===== src/rtl/tt_um_hoene_protocol_check.sv =====
// rtl/tt_um_hoene_protocol_check.sv - serial LED stream integrity checker (parity / CRC-8)
module tt_um_hoene_protocol_check #(
    parameter int WORD_BITS = 25,
    parameter int CNT_W     = 8,
    parameter int IDX_W     = 8
) (
    input  logic             clk,
    input  logic             rst_n,
    input  logic             in_data,
    input  logic             in_clk,
    input  logic             in_sync,
    input  logic [1:0]       mode,
    input  logic             clr_err,
    output logic             error,
    output logic             err_sticky,
    output logic [CNT_W-1:0] err_count,
    output logic [IDX_W-1:0] first_err_word,
    output logic             frame_done,
    output logic             frame_ok
);
    localparam int BW = (WORD_BITS > 2) ? $clog2(WORD_BITS) : 1;
    localparam logic [BW-1:0] LAST_BIT = BW'(WORD_BITS - 1);

    logic             sync_q;
    logic [1:0]       mode_q;
    logic [BW-1:0]    bit_cnt;
    logic [IDX_W-1:0] word_idx;
    logic             acc;
    logic [7:0]       crc;
    logic [3:0]       crc_bits;
    logic             frame_err;

    logic             start, fin, bit_en;
    logic [1:0]       cur_mode;
    logic [BW-1:0]    b_bit, n_bit;
    logic [IDX_W-1:0] b_idx, n_idx;
    logic             b_acc, n_acc;
    logic [7:0]       b_crc, n_crc;
    logic [3:0]       b_cbits, n_cbits;
    logic             b_ferr;
    logic             par_bad, end_err, ev, fb, word_par;
    logic [CNT_W-1:0] base_cnt;

    assign start  = in_sync & ~sync_q;
    assign fin    = ~in_sync & sync_q;
    assign bit_en = in_clk & in_sync;

    // On the frame-start cycle the per-frame state is seen as freshly cleared,
    // so a strobe coinciding with the rising sync is counted as the first bit.
    always_comb begin
        cur_mode = start ? mode : mode_q;
        b_bit    = start ? '0 : bit_cnt;
        b_idx    = start ? '0 : word_idx;
        b_acc    = start ? 1'b0 : acc;
        b_crc    = start ? 8'h00 : crc;
        b_cbits  = start ? 4'd0 : crc_bits;
        b_ferr   = start ? 1'b0 : frame_err;
        n_bit    = b_bit;
        n_idx    = b_idx;
        n_acc    = b_acc;
        n_crc    = b_crc;
        n_cbits  = b_cbits;
        par_bad  = 1'b0;
        fb       = b_crc[7] ^ in_data;
        word_par = b_acc ^ in_data;
        if (bit_en) begin
            n_acc = word_par;
            n_crc = {b_crc[6:0], 1'b0} ^ (fb ? 8'h07 : 8'h00);
            if (b_cbits != 4'd8) n_cbits = b_cbits + 4'd1;
            if (b_bit == LAST_BIT) begin
                n_bit   = '0;
                n_acc   = 1'b0;
                if (b_idx != {IDX_W{1'b1}}) n_idx = b_idx + 1'b1;
                par_bad = (cur_mode == 2'b01 || cur_mode == 2'b10) &&
                          (word_par != (cur_mode == 2'b10));
            end else begin
                n_bit = b_bit + 1'b1;
            end
        end
    end

    assign end_err = fin && (((mode_q == 2'b01 || mode_q == 2'b10) && bit_cnt != '0) ||
                             (mode_q == 2'b11 && (crc != 8'h00 || crc_bits != 4'd8)));
    assign ev       = par_bad | end_err;
    assign base_cnt = clr_err ? '0 : err_count;

    always_ff @(posedge clk) begin
        if (!rst_n) begin
            sync_q         <= 1'b0;
            mode_q         <= 2'b00;
            bit_cnt        <= '0;
            word_idx       <= '0;
            acc            <= 1'b0;
            crc            <= 8'h00;
            crc_bits       <= 4'd0;
            frame_err      <= 1'b0;
            error          <= 1'b0;
            err_sticky     <= 1'b0;
            err_count      <= '0;
            first_err_word <= '0;
            frame_done     <= 1'b0;
            frame_ok       <= 1'b0;
        end else begin
            sync_q     <= in_sync;
            if (start) mode_q <= mode;
            bit_cnt    <= n_bit;
            word_idx   <= n_idx;
            acc        <= n_acc;
            crc        <= n_crc;
            crc_bits   <= n_cbits;
            frame_err  <= b_ferr | par_bad;
            error      <= ev;
            frame_done <= fin;
            if (fin) frame_ok <= ~(frame_err | end_err);
            // An event in the same cycle as clr_err lands on the cleared base.
            if (ev) begin
                err_sticky <= 1'b1;
                err_count  <= (base_cnt == {CNT_W{1'b1}}) ? base_cnt : base_cnt + 1'b1;
                if (base_cnt == '0) first_err_word <= b_idx;
            end else if (clr_err) begin
                err_sticky     <= 1'b0;
                err_count      <= '0;
                first_err_word <= '0;
            end
        end
    end
endmodule

===== config.mk =====
export PLATFORM = ihp-sg13g2
export DESIGN_NAME = tt_um_hoene_protocol_check
export DESIGN_NICKNAME = d
export VERILOG_FILES = /design/src/rtl/tt_um_hoene_protocol_check.sv
export SDC_FILE = /design/constraint.sdc
export NUM_CORES = 1
export LEC_CHECK = 0
export BUFFER_PORTS_ARGS = -buffer_cell sg13g2_buf_2
export CAP_MARGIN = 30
export CORE_MARGIN = 22
export CORE_UTILIZATION = 38
export DETAILED_ROUTE_END_ITERATION = 8
export PLACE_DENSITY_LB_ADDON = 0.3
export SLEW_MARGIN = 25
export SYNTH_ARGS = -nofsm -noshare
export SYNTH_HDL_FRONTEND = slang
export SYNTH_SLANG_ARGS = --single-unit

===== constraint.sdc =====
create_clock -name clk -period 1.6 [get_ports clk]
set_input_delay 0.16 -clock clk [delete_from_list [all_inputs] [get_ports clk]]
set_output_delay 0.16 -clock clk [all_outputs]
set_load 0.02 [all_outputs]

==> metrics.txt, run 1 <==
Leakage Power=427 nW; Inst Count DP=376; fin crit share=0.919; HP Start=mode[0]; # DRC=0; Tmin final=between 1 and 1.5 ns; clk_skew=0.00464 ns; Area growth syn-to-layout=17.1%; MaxCap Viol Count=0; Overall Global Routing Usage=0.0494; worst-margin pin slew=around 0.3 ns; grt ovf=0; final WL=approximately 8.2 mm; Starting Density=0.386; top cells by count, synth=50 x dfrbpq_1, 36 x nand2_1, 34 x nor2_1, 23 x a21oi_1, 21 x inv_1; post-CTS sizing=0; count leader, synth=dfrbpq_1; final hold slack=0.103 ns; post-route cell area=5480 um2; final std cells w/o fill=~390; Chip Height=about 150 um; first-pass GRT wire length=13.3 mm; clock sink count=50; worst hold path depth=3; Yosys cell types=29; RSZ-0062 raised after global routing=no; # IOs=28; CTS tree=built; Mean Syn Cell Area=approximately 16 um2; CTS root buf=buf_4; Final Hold Fails=0; crit start category=register; gpl congestion=between 0.4 and 0.5; Die Wd=155 um; Worst-path clk slew=roughly 0.05 ns; Clock Tree Buf Depth=2; setup bufs post-CTS=0; CTS Buf Count=9; Port Buffers=27; Critical Path End Type=register; Worst IR Drop VDD=8.01 mV; Hold Buf Count CTS=0; CORE AREA=12100 um2; depth of the most critical reg-to-reg path=8; Finish-stage setup viols=0; status=finished clean; Crit Path Max Fanout=8; initial antenna violation count=0; Max-slew headroom=0.882; DRT iter0 DRCs=162; Critical Path RT=approximately 1.7 ns; clock latency on the worst-skew pair=0.24 ns; nets=around 400; Synth area leaders=dfrbpq_1 52%, nand2_1 5.6%, nor2_1 5.3%; DR vias=~2200; placed instance area=approximately 5300 um2; WL/cell=~21 um; Main synth FF type=dfrbpq_1; ratio of cells with drive above 1 in the final layout=0.102; crit path kind=reg2reg; Cells after Synth=296; Reg2Reg Launch Point=bit_cnt[3]$_SDFF_PN0_; vias in the first global route=2188; DR vias/cell=5.57; pins over their fanout limit=0; Max Freq=0.680 GHz; # Taps=0; DRT antenna net count=0; FP Rows=29; mapped cell area=between 4000 and 5000 um2; sequential fraction of the synthesis area=0.524; Pins Over Slew Limit=0; CP arrival=between 1.5 and 2 ns; H-tree level count=3; ant diodes=0; DP HPWL=approximately 6.3 mm; yosys warns=1; Die Area=between 20000 and 25000 um2; register bit total from synthesis=50; most area-hungry cell type in the Yosys netlist=dfrbpq_1; Sum Neg Setup Slack=0 ns; pwr/cell area=around 420 nW/um2; largest net degree at the start of global routing=9; TritonRoute pass-1 iters=4; Synth top area share=0.524; crit path from=bit_cnt[3]$_SDFF_PN0_; min-delay worst type=in2reg
[registers in the layout (all words and copies together), names as in the netlist, 2 cells and up]
register,count
word_idx,8
crc_bits,4
bit_cnt,5
first_err_word,8
crc,8
mode_q,2
err_count,8
[worst paths after layout]
path                                    end  slack (ns)
min                    mode_q[0]$_SDFF_PN0_        0.10
max          first_err_word[3]$_SDFFE_PN0P_        0.13
max reg2reg  first_err_word[3]$_SDFFE_PN0P_        0.13
min reg2reg  first_err_word[1]$_SDFFE_PN0P_        0.30
[per-layer routing]
layer	global-route usage	vias to the layer above	routed length, um
Metal4	0	2	297
Metal1	-	1191	-
Metal5	0	-	3
Metal2	0.128	962	4280
Metal3	0.0763	34	3640
[metrics by stage]
stage | utilization | setup WS [ns] | power (W)
5_1_grt | 0.452 | 0.0121 | 0.00239
3_3_place_gp | 0.438 | 0.150 | 0.00183
2_1_floorplan | - | 0.324 | 0.00179
6_report | 0.452 | 0.129 | 0.00230
4_1_cts | 0.451 | 0.122 | 0.00233
3_5_place_dp | 0.438 | 0.138 | 0.00183
[logic make-up (layout without fill, tap and decap cells)]
| kind of cell | after synthesis | after routing | synth area share |
|---|---|---|---|
| xor+xnor | 12 | 12 | 0.0373 |
| simple gates | 147 | 147 | 0.277 |
| buf+inv | 32 | 80 | 0.0439 |
| compound gates | 51 | 51 | 0.105 |
| flops | 50 | 50 | 0.524 |
| mux | 3 | 3 | 0.0116 |
| other cells | 1 | 50 | 0.00155 |
[area by class of cell]
cell class,instances,area (um2)
clock buffers,9,131
clock inverters,6,32.7
fillers,762,6630
inverters,21,114
multi-input cells,213,2010
flip-flops and latches,50,2450
tie cells,50,363
repair buffers,44,372
[critical path, stage by stage, from the launching register on]
cell and delay, ns:
dfrbpq_1 0.22, and4_1 0.20, and4_1 0.17, nand3_1 0.14
nand3_1 0.08, buf_2 0.10, buf_1 0.17, nand4_1 0.16
a21oi_1 0.09
[power breakdown]
group	total, W	switching [W]	internal, W
registers	0.00171	0.00000972	0.00170
clock network	0.000498	0.000279	0.000219
logic	0.0000937	0.0000657	0.0000279
total	0.00230	0.000355	0.00195
[layout by cell type, fill, tap and decap left out, types with 7 or more instances in the layout]
master	synthesis	routed
a21oi_1	23	23
a22oi_1	7	7
buf_1	8	15
buf_2	2	29
buf_4	1	9
dfrbpq_1	50	50
inv_1	21	27
nand2_1	36	36
nand3_1	16	16
nand4_1	12	12
nor2_1	34	34
nor2b_1	10	10
nor3_1	9	9
o21ai_1	18	18
tiehi	1	50
(Power assumes the default switching activity.)
==> run 2, diff against run 1 <==
--- a/config.mk
+++ b/config.mk
@@ -10,6 +10,7 @@
 export CORE_MARGIN = 22
 export CORE_UTILIZATION = 38
 export DETAILED_ROUTE_END_ITERATION = 8
+export MAX_ROUTING_LAYER = Metal4
 export PLACE_DENSITY_LB_ADDON = 0.3
 export SLEW_MARGIN = 25
 export SYNTH_ARGS = -nofsm -noshare
==> run 2 against run 1 <==
  * Utilization unchanged
  * Flip-flop and latch count unchanged
  * First-iteration DRC count increased by 8.6%
  * Final cell count unchanged
  * Combinational power about the same
  * Count of clock-buffer cells in the layout unchanged
  * Clock skew about the same
  * Routed wire length increased by 0.23%
  * Via count decreased by 0.69%
  * Clock power about the same
  * Sequential share of layout area unchanged
  * Global-route usage increased by 1.9 points
  * Critical endpoint unchanged
  * Largest cell class unchanged
  * Largest power group unchanged
==> metrics.txt, run 2 (synthesis results as in run 1) <==
Port Buffers=27 (unchanged); clk_skew=0.00425 ns (-0.000384 ns); setup bufs post-CTS=0 (unchanged); worst-margin pin slew=0.295 ns (-0.00139 ns); CTS tree=built; Fill cells=762 (unchanged); Crit Path Max Fanout=8 (unchanged); fin crit share=0.904 (-0.0155); Clock Tree Buf Depth=2 (unchanged); largest net degree at the start of global routing=9 (unchanged); MaxCap Viol Count=0 (unchanged); Critical Path RT=1.71 ns (about the same); # Taps=0 (unchanged); Sum Neg Setup Slack=0 ns (unchanged); pins over their fanout limit=0 (unchanged); CP arrival=1.56 ns (-0.02 ns); gpl congestion=0.602 (+23%); CORE AREA=12100 um2 (unchanged); crit start category=register; DP HPWL=6.26 mm (unchanged); DRT antenna net count=0 (unchanged); CTS Buf Count=9 (unchanged); Hold Buf Count CTS=0 (unchanged); Final Hold Fails=0 (unchanged); initial antenna violation count=0 (unchanged); Pins Over Slew Limit=0 (unchanged); H-tree level count=3 (unchanged); clock latency on the worst-skew pair=0.24 ns (about the same); RSZ-0062 raised after global routing=no; CTS root buf=buf_4; # DRC=0 (unchanged); commonest cells after routing, fill and taps aside=50 x dfrbpq_1, 50 x tiehi, 36 x nand2_1; grt ovf=0 (unchanged); # IOs=28 (unchanged); ant diodes=0 (unchanged); Chip Height=155 um (unchanged); Die Wd=155 um (unchanged); DRT iter0 DRCs=176 (+8.6%); ratio of cells with drive above 1 in the final layout=0.102 (unchanged); vias in the first global route=2206 (+0.82%); clock sink count=50 (unchanged); status=finished clean; Worst-path clk slew=0.05 ns (about the same); Leakage Power=427 nW (unchanged); Die Area=24000 um2 (unchanged); DR vias/cell=5.53 (-0.69%); Worst IR Drop VDD=8.24 mV (+2.8%); post-CTS sizing=0 (unchanged); Tmin final=1.45 ns (-0.0249 ns); Finished Core Util=0.452 (unchanged); final WL=8.24 mm (+0.23%); Finish-stage setup viols=0 (unchanged); Overall Global Routing Usage=0.0684 (+0.0190); post-route setup slack=0.154 ns (+0.0249 ns); Critical Path End Type=register; FP Rows=29 (unchanged); crit path kind=reg2reg; Starting Density=0.386 (unchanged); first-pass GRT wire length=13.4 mm (+0.33%); DR vias=2174 (-0.69%); WL/cell=21.0 um (+0.23%); pwr/cell area=421 nW/um2 (+0.15%); min-delay worst type=in2reg; Pwr Total=0.00231 W (+0.15%); Max-slew headroom=0.882 (about the same); nets=397 (unchanged); Max Freq=0.692 GHz (+1.7%); TritonRoute pass-1 iters=4 (unchanged); pre-CTS setup slack=0.138 ns (unchanged); Area growth syn-to-layout=17.1% (unchanged)
==> run 2: power by group <==
group	internal [W]	total [W]	switching, W
Combinational	0.0000280	0.0000938	0.0000658
Sequential	0.00170	0.00171	0.00000981
Clock	0.000219	0.000501	0.000283
Total	0.00195	0.00231	0.000358
==> run 2: per-layer routing <==
layer   GRT usage  vias up  wire (um)
Metal1          -     1192          -
Metal2      0.123      950       4370
Metal3     0.0792       32       3670
Metal4          0        0        196
Metal5          -        -          0
==> run 2: layout make-up <==
| type | count | area, um2 | share of cell area |
|---|---|---|---|
| Clock inverter | 6 | 32.7 | 0.00596 |
| Clock buffer | 9 | 131 | 0.0239 |
| Multi-Input combinational cell | 213 | 2010 | 0.368 |
| Inverter | 21 | 114 | 0.0209 |
| Tie cell | 50 | 363 | 0.0663 |
| Sequential cell | 50 | 2450 | 0.447 |
| Timing Repair Buffer | 44 | 372 | 0.0679 |
==> run 2: per-stage QoR <==
stage | std cells | instance area (um2) | hold WS, ns
6_report | 393 | 5480 | 0.0990
5_1_grt | 393 | 5480 | 0.0806
4_1_cts | 391 | 5460 | 0.0857
3_5_place_dp | 376 | 5300 | 0.291
3_3_place_gp | 376 | 5300 | 0.290
2_1_floorplan | 345 | 5030 | 0.247
==> run 2: worst max-delay path, cell delays in order, from the launching register on <==
cell and delay, ns:
dfrbpq_1 0.22, and4_1 0.20, and4_1 0.18, nand3_1 0.13, nand3_1 0.08, buf_2 0.10
buf_1 0.17, nand4_1 0.15, a21oi_1 0.09
==> run 2: path summary, 6_finish.rpt <==
check | depth (start not counted) | slack [ns] | from | to
setup / recovery | 8 | 0.15 | bit_cnt[3]$_SDFF_PN0_ | first_err_word[3]$_SDFFE_PN0P_
hold / removal | 3 | 0.1 | mode[0] | mode_q[0]$_SDFF_PN0_
setup reg to reg | 8 | 0.15 | bit_cnt[3]$_SDFF_PN0_ | first_err_word[3]$_SDFFE_PN0P_
hold reg to reg | 2 | 0.30 | first_err_word[1]$_SDFFE_PN0P_ | first_err_word[1]$_SDFFE_PN0P_
